`src/rtl/pipemem_access.sv`:
```
// EXE/MEM pipeline register plus memory-access stage with a req/ack data bus and wait-state stall.
// Optional misaligned-access trap enabled by defining MEMACC_ALIGN_CHECK_EN.
module pipemem_access #(
    parameter int TIMEOUT = 16,
    parameter int CNT_W   = 8
) (
    input  logic        clock,
    input  logic        reset,
    input  logic [31:0] ealu,
    input  logic [31:0] eb,
    input  logic [4:0]  ern,
    input  logic        ewreg,
    input  logic        em2reg,
    input  logic        ewmem,
    output logic        mem_req,
    output logic        mem_we,
    output logic [31:0] mem_addr,
    output logic [31:0] mem_wdata,
    input  logic [31:0] mem_rdata,
    input  logic        mem_ack,
    output logic        mem_stall,
    output logic [31:0] malu,
    output logic [31:0] mmo,
    output logic [4:0]  mrn,
    output logic        mwreg,
    output logic        mm2reg,
    output logic        mem_err
);

    // state   | meaning
    // ST_IDLE | M holds no outstanding memory operation
    // ST_WAIT | request on the bus, waiting for mem_ack or timeout
    typedef enum logic {ST_IDLE, ST_WAIT} state_t;

    localparam logic [CNT_W-1:0] WLAST = CNT_W'(TIMEOUT - 1);

    state_t             state, state_nxt;
    logic [31:0]        mb;
    logic               mwreg_r;
    logic               mwmem;
    logic               malign;
    logic [CNT_W-1:0]   wcnt;
    logic [31:0]        mmo_r;
    logic               pending;
    logic               tmo;
    logic               e_memop;
    logic               e_misalign;
    logic               e_issue;

    assign e_memop = ewmem | em2reg;

`ifdef MEMACC_ALIGN_CHECK_EN
    assign e_misalign = e_memop & (ealu[1:0] != 2'b00);
`else
    assign e_misalign = 1'b0;
`endif

    assign e_issue = e_memop & ~e_misalign;
    assign pending = (state == ST_WAIT);

    always_ff @(posedge clock or posedge reset) begin
        if (reset) begin
            state <= ST_IDLE;
        end else begin
            state <= state_nxt;
        end
    end

    always_comb begin
        state_nxt = state;
        tmo       = 1'b0;
        mem_stall = 1'b0;
        case (state)
            ST_IDLE: begin
                state_nxt = e_issue ? ST_WAIT : ST_IDLE;
            end
            ST_WAIT: begin
                if (mem_ack) begin
                    state_nxt = e_issue ? ST_WAIT : ST_IDLE;
                end else if (wcnt == WLAST) begin
                    // give up: release the pipeline and drop the access
                    tmo       = 1'b1;
                    state_nxt = e_issue ? ST_WAIT : ST_IDLE;
                end else begin
                    mem_stall = 1'b1;
                end
            end
            default: state_nxt = ST_IDLE;
        endcase
    end

    always_ff @(posedge clock or posedge reset) begin
        if (reset) begin
            malu    <= '0;
            mb      <= '0;
            mrn     <= '0;
            mwreg_r <= 1'b0;
            mm2reg  <= 1'b0;
            mwmem   <= 1'b0;
            malign  <= 1'b0;
            wcnt    <= '0;
            mmo_r   <= '0;
            mem_err <= 1'b0;
        end else begin
            if (!mem_stall) begin
                malu    <= ealu;
                mb      <= eb;
                mrn     <= ern;
                mwreg_r <= ewreg;
                mm2reg  <= em2reg;
                mwmem   <= ewmem;
                malign  <= e_misalign;
                wcnt    <= '0;
            end else begin
                wcnt    <= wcnt + 1'b1;
            end
            if (pending && mem_ack) begin
                mmo_r <= mem_rdata;
            end
            if (tmo || malign) begin
                mem_err <= 1'b1;
            end
        end
    end

    assign mem_req   = pending;
    assign mem_we    = pending & mwmem;
    assign mem_addr  = malu;
    assign mem_wdata = mb;

    // load data bypasses the holding register on the ack cycle so WB captures it on that edge
    assign mmo   = (pending && mem_ack) ? mem_rdata : mmo_r;
    assign mwreg = mwreg_r & ~mem_stall & ~tmo & ~malign;

endmodule

```
`config.mk`:
```
export PLATFORM = ihp-sg13g2
export DESIGN_NAME = pipemem_access
export DESIGN_NICKNAME = d
export VERILOG_FILES = /design/src/rtl/pipemem_access.sv
export SDC_FILE = /design/constraint.sdc
export NUM_CORES = 1
export LEC_CHECK = 0
export BUFFER_PORTS_ARGS = -buffer_cell sg13g2_buf_4
export CAP_MARGIN = 20
export CORE_MARGIN = 20
export CORE_UTILIZATION = 51
export DETAILED_ROUTE_END_ITERATION = 7
export PLACE_DENSITY = 0.94
export SYNTH_ARGS = -nofsm -noshare
export SYNTH_HDL_FRONTEND = slang
export SYNTH_SLANG_ARGS = --single-unit
```
`constraint.sdc`:
```
create_clock -name clock -period 3.86 [get_ports clock]
set_input_delay 0.386 -clock clock [delete_from_list [all_inputs] [get_ports clock]]
set_output_delay 0.386 -clock clock [all_outputs]
set_load 0.03 [all_outputs]
```
==> results of run 1 <==
[stage by stage]
stage / instances / instance area (um^2) / hold slack (ps)
floorplan: 300 / 8433 / 292.8
global placement: 531 / 11640 / 280.5
detailed placement: 531 / 11640 / 285.9
CTS: 594 / 12570 / 132.5
global route: 594 / 12570 / 103.3
finish: 594 / 12570 / 148.4
[final timing paths]
path / from / end / slack (ps)
setup / recovery: mem_req$_DFF_PP0_ / mmo[11] / 1840
hold / removal: ealu[14] / malu[14]$_DFFE_PP0N_ / 150
min in group asynchronous: reset / malu[0]$_DFFE_PP0N_ / 260
max in group asynchronous: reset / mmo_r[13]$_DFF_PP0_ / 2530
hold reg to reg: mem_err$_DFFE_PP0P_ / mem_err$_DFFE_PP0P_ / 300
setup reg to reg: wcnt[0]$_DFF_PP0_ / mem_wdata[17]$_DFFE_PP0N_ / 2250
[registers in the layout (all words and copies together), names as in the netlist]
register and cells:
mem_wdata 32, malu 32, mem_req 1, mwreg_r 1
mwmem 1, mrn 5, wcnt 8, mmo_r 32
mm2reg 1, mem_err 1
[cell usage in the layout (no fill, tap or decap), types with 3 or more instances in the layout]
cell type,n
buf_1,31
nand3_1,3
and2_1,4
dfrbpq_1,114
mux2_1,106
inv_1,16
nor2_1,6
buf_4,278
nand2_1,3
buf_8,16
[power breakdown]
part	total [uW]	internal (uW)	switching, uW
logic	547	277	270
registers	1760	1710	48.4
clock network	988	625	362
total	3300	2610	681
[area by class of cell]
class                   count  area (um^2)  area share (%)
inverters                   2        10.89         0.08660
flip-flops and latches    114         5585           44.43
multi-input cells         139         2261           17.98
repair buffers            276         3781           30.08
clock inverters            14        76.20          0.6062
clock buffers              49        856.4           6.813
[logic make-up after synthesis]
| group | after synthesis |
|---|---|
| AO/OA/AOI/OAI | 4 |
| AND/OR/NAND/NOR | 26 |
| flip-flops | 114 |
| multiplexers | 106 |
| buffers and inverters | 47 |
| XOR/XNOR | 3 |
[routing by layer]
metal | global-route usage (%) | vias to the layer above | part of all wire (%)
Metal1 | - | 1687 | -
Metal2 | 25.72 | 1541 | 57
Metal3 | 14.47 | 33 | 42
Metal4 | 0.2570 | 0 | 0.98
Metal5 | 0 | - | 0
==> impl_metrics.yaml, run 1 <==
run_status:
  status: "finished, violations left"
  violations: "fanout limit"
logic_synthesis:
  synth_top_area_share_pct: 66.22
  synth.most_common_cell: "dfrbpq_1"
  netlist_top_cells_count: "114 x dfrbpq_1, 106 x mux2_1, 35 x buf_1"
  synthXorXnorAreaFrac_pct: 0.5164
  synth_cells: 300
  synth_warnings: 1
  ys_ff_latch: 114
  syn_nets: 407
  ys_seq_area_share_pct: 66.22
  synth_top_area_cell: "dfrbpq_1"
  synth_compound_area_share_pct: 0.4948
  syn_area_per_cell_um2: 28.11
  synthesis.area_mm2: 0.008433
  synthSimpleGateAreaFrac_pct: 2.991
  synthTopCellsByArea: "dfrbpq_1 66%, mux2_1 23%, buf_16 3.2%"
  synth_comb_area_leader: "multiplexers"
  synth_ff_type: "dfrbpq_1"
  synth.distinct_cells: 23
  muxShareOfSynthArea_pct: 22.81
power_and_ir_drop:
  leakagePower_uw: 0.3488
  power_uw: 3296
  p_per_area_mw_per_mm2: 262.2
  irDropWorstVdd_mv: 3.683
route:
  routed_wl_mm: 20.37
  wl_metal2_mm: 11.64
  postRouteAntennaNets: 0
  drt_iter0_drc: 122
  firstDrtPassIters: 4
  via_per_inst: 5.490
  vias: 3261
  metal3_length_mm: 8.532
  drc: 0
  metal4WireLength_um: 199
  wl_per_cell_um: 34.29
finish:
  antenna_cells: 0
  fillers: 567
  area_growth_pct: 49.05
  drive_above_1_share_pct: 49.83
  nNetsFinal: 689
  post-route-util_pct: 78.63
worst_setup_path:
  startpoint_type: "register"
  cp-end-kind: "output pin"
  cp_max_fo: 8
  cp.required_ps: 3470
  max_stage_delay_ps: 240
  crit_arrival_ps: 1640
  cp_cell_sequence: "nand2_1 > buf_1 > buf_1 > mux2_1 > buf_4"
  critPathKind: "register to output pin"
  crit_cells: 5
  crit_top_cell: "buf_1"
  crit_family: "buffers and inverters"
  path_buf_inv: 3
  reg2reg_depth: 6
  slowest_stage: "buf_1"
worst_hold_path:
  hold_class: "input port to register"
  min_path_cells: 2
placed_design:
  post-dp-hpwl_mm: 16.75
  port_buffers: 245
  place_congestion: 0.6205
  pre_cts_ws_ps: 2032
die:
  core_area_mm2: 0.01599
  die_x_um: 168.6
  die_h_um: 168.6
  rows: 33
  die-area_mm2: 0.02842
  initial_core_util_pct: 52.75
  well_tap_count: 0
  io-pin-count: 246
timing:
  fmax_mhz: 494.4
  hold_viol: 0
  drv_slew: 0
  fin_crit_sh_pct: 52.40
  timing.clock.skew_ps: 9.382
  drv_fanout: 1
  relSlewSlack_pct: 90.41
  setup_viol: 0
  rsz0062_at_grt: "no"
  max_slew.worst_pin.slew_ps: 240.4
  fin_ws_ps: 1837
  tns_ps: 0
  fin_crit_ps: 2023
clocking:
  ctsResizeCount: 0
  cts_setup_buffers: 0
  clkLatencyLatePin_ps: 430
  cts-root-buf: "buf_4"
  cts_tree: "built"
  path_clk_slew_ps: 40
  postCtsHoldBufs: 0
  cts.sinks: 114
  htreeDepth: 5
  cts_buffers: 49
  clk_path_buf_depth: 3
grt:
  grt_max_degree: 17
  first_global_vias: 3635
  antenna_found_initial: 0
  grt_use_total_pct: 9.764
  grt_pass1_wl_mm: 29.69
  overflow: 0
job:
  maxCapViolCount: 0
Power figures use the tool's default switching activity.
==> run 2: changes to the inputs <==
- CORE_UTILIZATION: 51 -> 43
- PLACE_DENSITY: 0.94 -> 0.85
- clock period: 3.86 -> 1.7 ns (I/O delays scaled with it)
==> run 2 against run 1 <==
  * The run still ends with fanout limit unresolved
  * First-iteration DRC count grew 32%
  * Core utilization is 3.9 points lower
  * Clock skew hardly changed
  * Clock-buffer cell count did not move
  * Power rose to 2.8 times the previous value
  * Highest routed layer unchanged
  * Via count up 7.0%
  * Die area grew 14%
  * Clock power increased to 3.9 times the previous value
  * Design area grew 13%
  * Sequential power up 130%
  * Non-clock buffer count rose by 65
  * Register-to-register slack lost 1800 ps
==> impl_metrics.yaml, run 2 (same netlist as run 1, synthesis figures left out) <==
run_status:
  status: "finished, violations left"
  violations: "fanout limit"
route:
  postRouteAntennaNets: 0
  wl_per_cell_um: 33.66
  firstDrtPassIters: 4
  drc: 0
  drt_iter0_drc: 161
  via_per_inst: 5.293
  routed_wl_mm: 22.18
  vias: 3488
finish:
  final_cell_mix: "245 x buf_4, 114 x dfrbpq_1, 106 x mux2_1"
  seqCellArea_mm2: 0.005585
  post-route-util_pct: 74.77
  nNetsFinal: 754
  layout_commonest_cell: "buf_4"
  fillers: 683
  antenna_cells: 0
  area_growth_pct: 68.52
  layout.cells.non_filler: 659
  drive_above_1_share_pct: 46.28
  multiInputGateArea_mm2: 0.002264
worst_setup_path:
  critPathKind: "register to output pin"
  reg2reg_slack_ps: 410
  cp.required_ps: 1530
  cp_max_fo: 8
  startpoint_type: "register"
  cp-end-kind: "output pin"
  r2r-end: "mem_wdata[8]$_DFFE_PP0N_"
  crit_arrival_ps: 1360
  reg2reg_depth: 5
  timing.rr.start: "wcnt[0]$_DFF_PP0_"
timing:
  max_slew.worst_pin.slew_ps: 250.6
  fin_crit_ps: 1528
  rsz0062_at_grt: "no"
  drv_fanout: 1
  tns_ps: 0
  fmax_mhz: 654.6
  fin_ws_ps: 172.2
  timing.clock.skew_ps: 9.279
  relSlewSlack_pct: 90.00
  setup_viol: 0
  hold_viol: 0
  drv_slew: 0
  fin_crit_sh_pct: 89.87
die:
  die_x_um: 180.0
  die-area_mm2: 0.03242
  io-pin-count: 246
  die_h_um: 180.0
  rows: 36
  initial_core_util_pct: 44.37
  well_tap_count: 0
  core_area_mm2: 0.01901
grt:
  antenna_found_initial: 0
  grt_pass1_wl_mm: 32.82
  overflow: 0
  first_global_vias: 3987
  grt_use_total_pct: 9.185
  grt_max_degree: 17
clocking:
  cts.sinks: 114
  clk_path_buf_depth: 3
  cts_buffers: 49
  cts-root-buf: "buf_8"
  cts_tree: "built"
  path_clk_slew_ps: 20
  clkLatencyLatePin_ps: 360
  htreeDepth: 5
worst_hold_path:
  min_path_cells: 2
  holdPathEnd: "malu[14]$_DFFE_PP0N_"
  worstHoldStart: "ealu[14]"
  hold_class: "input port to register"
placed_design:
  post-dp-hpwl_mm: 16.47
  place_congestion: 0.6315
  port_buffers: 245
  placed_cells_incl_taps: 540
  pre_cts_ws_ps: 353.5
power_and_ir_drop:
  leakagePower_uw: 0.4838
  p_per_area_mw_per_mm2: 649.3
  irDropWorstVdd_mv: 6.639
job:
  maxCapViolCount: 0
==> run 2: cell types whose count changed in the layout (fill, tap and decap cells not counted), moves of 4 or more <==
cell	delta
dlygate4sd3_1	+54
buf_4	-33
buf_16	+16
buf_2	+6
buf_8	+18
buf_1	+4
==> run 2: report_power, final <==
part,total (uW),internal [uW],switching [uW]
combinational,1340,704,632
clock,3880,2810,1080
sequential,4010,3900,111
total,9230,7410,1820
==> run 2: worst max path at each step <==
stage,depth (start not counted),from,endpoint,slack [ps]
after floorplan,1,reset,malu[0]$_DFFE_PP0N_,320
after global placement,6,mem_ack,mem_wdata[28]$_DFFE_PP0N_,440
after detailed placement,6,mem_ack,mem_wdata[28]$_DFFE_PP0N_,350
after CTS,5,wcnt[4]$_DFF_PP0_,mem_stall,40
after global routing,5,wcnt[4]$_DFF_PP0_,mem_stall,70
final,5,wcnt[0]$_DFF_PP0_,mem_stall,170
==> run 2: worst max-delay path, stage by stage (launching register included) <==
cell and delay (ps):
dfrbpq_1 240, and4_1 260, a21oi_2 110, buf_2 160, buf_2 130, buf_4 110
==> run 2: per-layer routing <==
layer | up-vias | wire length (um) | GRT usage, % | part of all wire (%)
Metal5 | - | 0 | 0 | 0
Metal1 | 1811 | - | - | -
Metal2 | 1641 | 12450 | 24.07 | 56
Metal3 | 36 | 9505 | 13.83 | 43
Metal4 | 0 | 230 | 0.05505 | 1.0
==> run 2: per-stage QoR <==
step                power (uW)  hold WS, ps  area (um^2)
floorplan                 4672        284.2         8435
global placement          5255        275.9        11730
detailed placement        5283        281.1        11730
CTS                       9262       0.5301        14130
global route              9493      0.02065        14210
finish                    9228        15.15        14210
==> run 2: area by class of cell <==
type | count | area share [%]
clock buffer | 49 | 10.58
clock inverter | 14 | 0.5362
inverter | 2 | 0.08937
multi-input combinational | 139 | 15.93
sequential | 114 | 39.30
timing repair buffer | 341 | 33.56
==> run 2: what timing repair did <==
| action | in CTS | in global routing |
|---|---|---|
| setup buffers | 0 | 2 |
| gates resized for setup | 0 | 1 |
| endpoints found under the hold margin | 50 | 4 |
| hold buffers | 50 | 4 |
| endpoints found under the setup margin | 0 | 3 |
==> run 3: changes to the inputs <==
--- a/config.mk
+++ b/config.mk
@@ -16 +16,2 @@
 export SYNTH_SLANG_ARGS = --single-unit
+export TNS_END_PERCENT = 30
==> constraint.sdc (replaced) <==
create_clock -name clock -period 1.7 [get_ports clock]
set_input_delay 0.085 -clock clock [delete_from_list [all_inputs] [get_ports clock]]
set_output_delay 0.085 -clock clock [all_outputs]
set_load 0.03 [all_outputs]
==> run 3 against run 2 <==
  * The flow still finishes with violations (fanout limit)
  * Clock power hardly changed
  * Cell count grew 7.1%
  * Fmax is 2.9% higher
  * Combinational power increased by 7%
  * Worst hold slack better by 280 ps
  * Non-clock buffer count is 47 higher
  * Sequential share of layout area fell by 2.1 points
  * Core utilization rose by 4.2 points
  * Highest routed layer unchanged
==> impl_metrics.yaml, run 3 (same netlist as run 1, synthesis figures left out) <==
run_status:
  status: "finished, violations left"
  violations: "fanout limit"
clocking:
  ctsResizeCount: 0
  htreeDepth: 5
  path_clk_slew_ps: 20
  cts_setup_buffers: 0
  clkLatencyLatePin_ps: 360
  clk_path_buf_depth: 3
  cts.sinks: 114
  cts_tree: "built"
  postCtsHoldBufs: 107
  cts-root-buf: "buf_8"
  cts_buffers: 49
timing:
  setup_viol: 0
  drv_fanout: 1
  fin_crit_ps: 1485
  hold_viol: 0
  max_slew.worst_pin.slew_ps: 247.2
  drv_slew: 0
  relSlewSlack_pct: 90.14
  timing.clock.skew_ps: 8.355
  tns_ps: 0
  rsz0062_at_grt: "no"
  fin_crit_sh_pct: 87.37
  fmax_mhz: 673.3
worst_setup_path:
  cp.required_ps: 1940
  timing.rr.start: "wcnt[0]$_DFF_PP0_"
  setup.worst_path.start: "wcnt[0]$_DFF_PP0_"
  crit_arrival_ps: 1730
  r2r-end: "mem_req$_DFF_PP0_"
  reg2reg_slack_ps: 210
  startpoint_type: "register"
  reg2reg_depth: 5
  max_stage_delay_ps: 380
  critPathCapture: "mem_req$_DFF_PP0_"
  cp_cell_sequence: "and4_1 > a21oi_2 > buf_1 > or3_1 > dlygate4sd3_1"
  cp_max_fo: 8
  critPathKind: "register to register"
  slowest_stage: "dlygate4sd3_1"
  cp-end-kind: "register"
finish:
  post-route-util_pct: 78.97
  fillers: 583
  final_cell_mix: "245 x buf_4, 114 x dfrbpq_1, 107 x dlygate4sd3_1"
  area_growth_pct: 77.99
  layout_commonest_cell: "buf_4"
  drive_above_1_share_pct: 42.63
  seqCellArea_mm2: 0.005585
  antenna_cells: 0
  nNetsFinal: 801
  multiInputGateArea_mm2: 0.002261
placed_design:
  post-dp-hpwl_mm: 16.42
  place_congestion: 0.6282
  port_buffers: 245
grt:
  grt_use_total_pct: 10.18
  grt_pass1_wl_mm: 36.07
  antenna_found_initial: 0
  first_global_vias: 4181
  overflow: 0
  grt_max_degree: 17
power_and_ir_drop:
  leakagePower_uw: 0.4580
  p_per_area_mw_per_mm2: 623.0
  irDropWorstVdd_mv: 10.67
job:
  maxCapViolCount: 0
route:
  routed_wl_mm: 24.67
  drc: 0
  wl_per_cell_um: 34.94
  postRouteAntennaNets: 0
  drt_iter0_drc: 140
  firstDrtPassIters: 4
  vias: 3730
  via_per_inst: 5.283
worst_hold_path:
  worstHoldStart: "eb[4]"
  hold_class: "input port to register"
die:
  die_h_um: 180.0
  io-pin-count: 246
  core_area_mm2: 0.01901
  die-area_mm2: 0.03242
  rows: 36
  die_x_um: 180.0
  initial_core_util_pct: 44.37
  well_tap_count: 0
## run 3: worst max-delay path: cells and delay by family, from the launching register on
| family | cells | cell delay [ps] |
|---|---|---|
| AO/OA/AOI/OAI | 1 | 200 |
| buffers and inverters | 2 | 540 |
| flip-flops | 1 | 230 |
| AND/OR/NAND/NOR | 2 | 400 |
## run 3: how the worst min path moves through the flow
stage / end / slack [ps] / depth (start not counted)
detailed placement: malu[9]$_DFFE_PP0N_ / 280 / 2
finish: mem_wdata[4]$_DFFE_PP0N_ / 300 / 3
global route: mrn[1]$_DFFE_PP0N_ / 280 / 3
global placement: mem_err$_DFFE_PP0P_ / 280 / 1
floorplan: mem_req$_DFF_PP0_ / 200 / 1
CTS: mem_wdata[19]$_DFFE_PP0N_ / 280 / 3
## run 3: power breakdown
group	switching (uW)	internal, uW
Sequential	116	3900
Clock	1100	2810
Combinational	664	763
## run 3: cell type report
type | count | area share [%]
clock inverters | 14 | 0.5077
inverters | 2 | 0.08461
repair buffers | 388 | 37.12
clock buffers | 49 | 10.02
flip-flops and latches | 114 | 37.21
multi-input cells | 139 | 15.06
## run 3: through the flow
stage	total power, uW	hold WS, ps	setup WS, ps	cells	instance area (um^2)
finish	9352	299.2	214.8	706	15010
global route	9617	279.3	136.1	706	15010
CTS	9350	281.9	219.0	706	15010
detailed placement	5278	280.2	353.6	536	11680
global placement	5252	275.1	407.4	536	11680
floorplan	4672	199.2	408.1	300	8435
## run 3: layer usage
layer / vias to the layer above / track usage (%) / routed length [um]
Metal5: - / 0 / 0
Metal4: 0 / 0.2890 / 451
Metal3: 53 / 14.36 / 9896
Metal2: 1772 / 27.70 / 14320
Metal1: 1905 / - / -
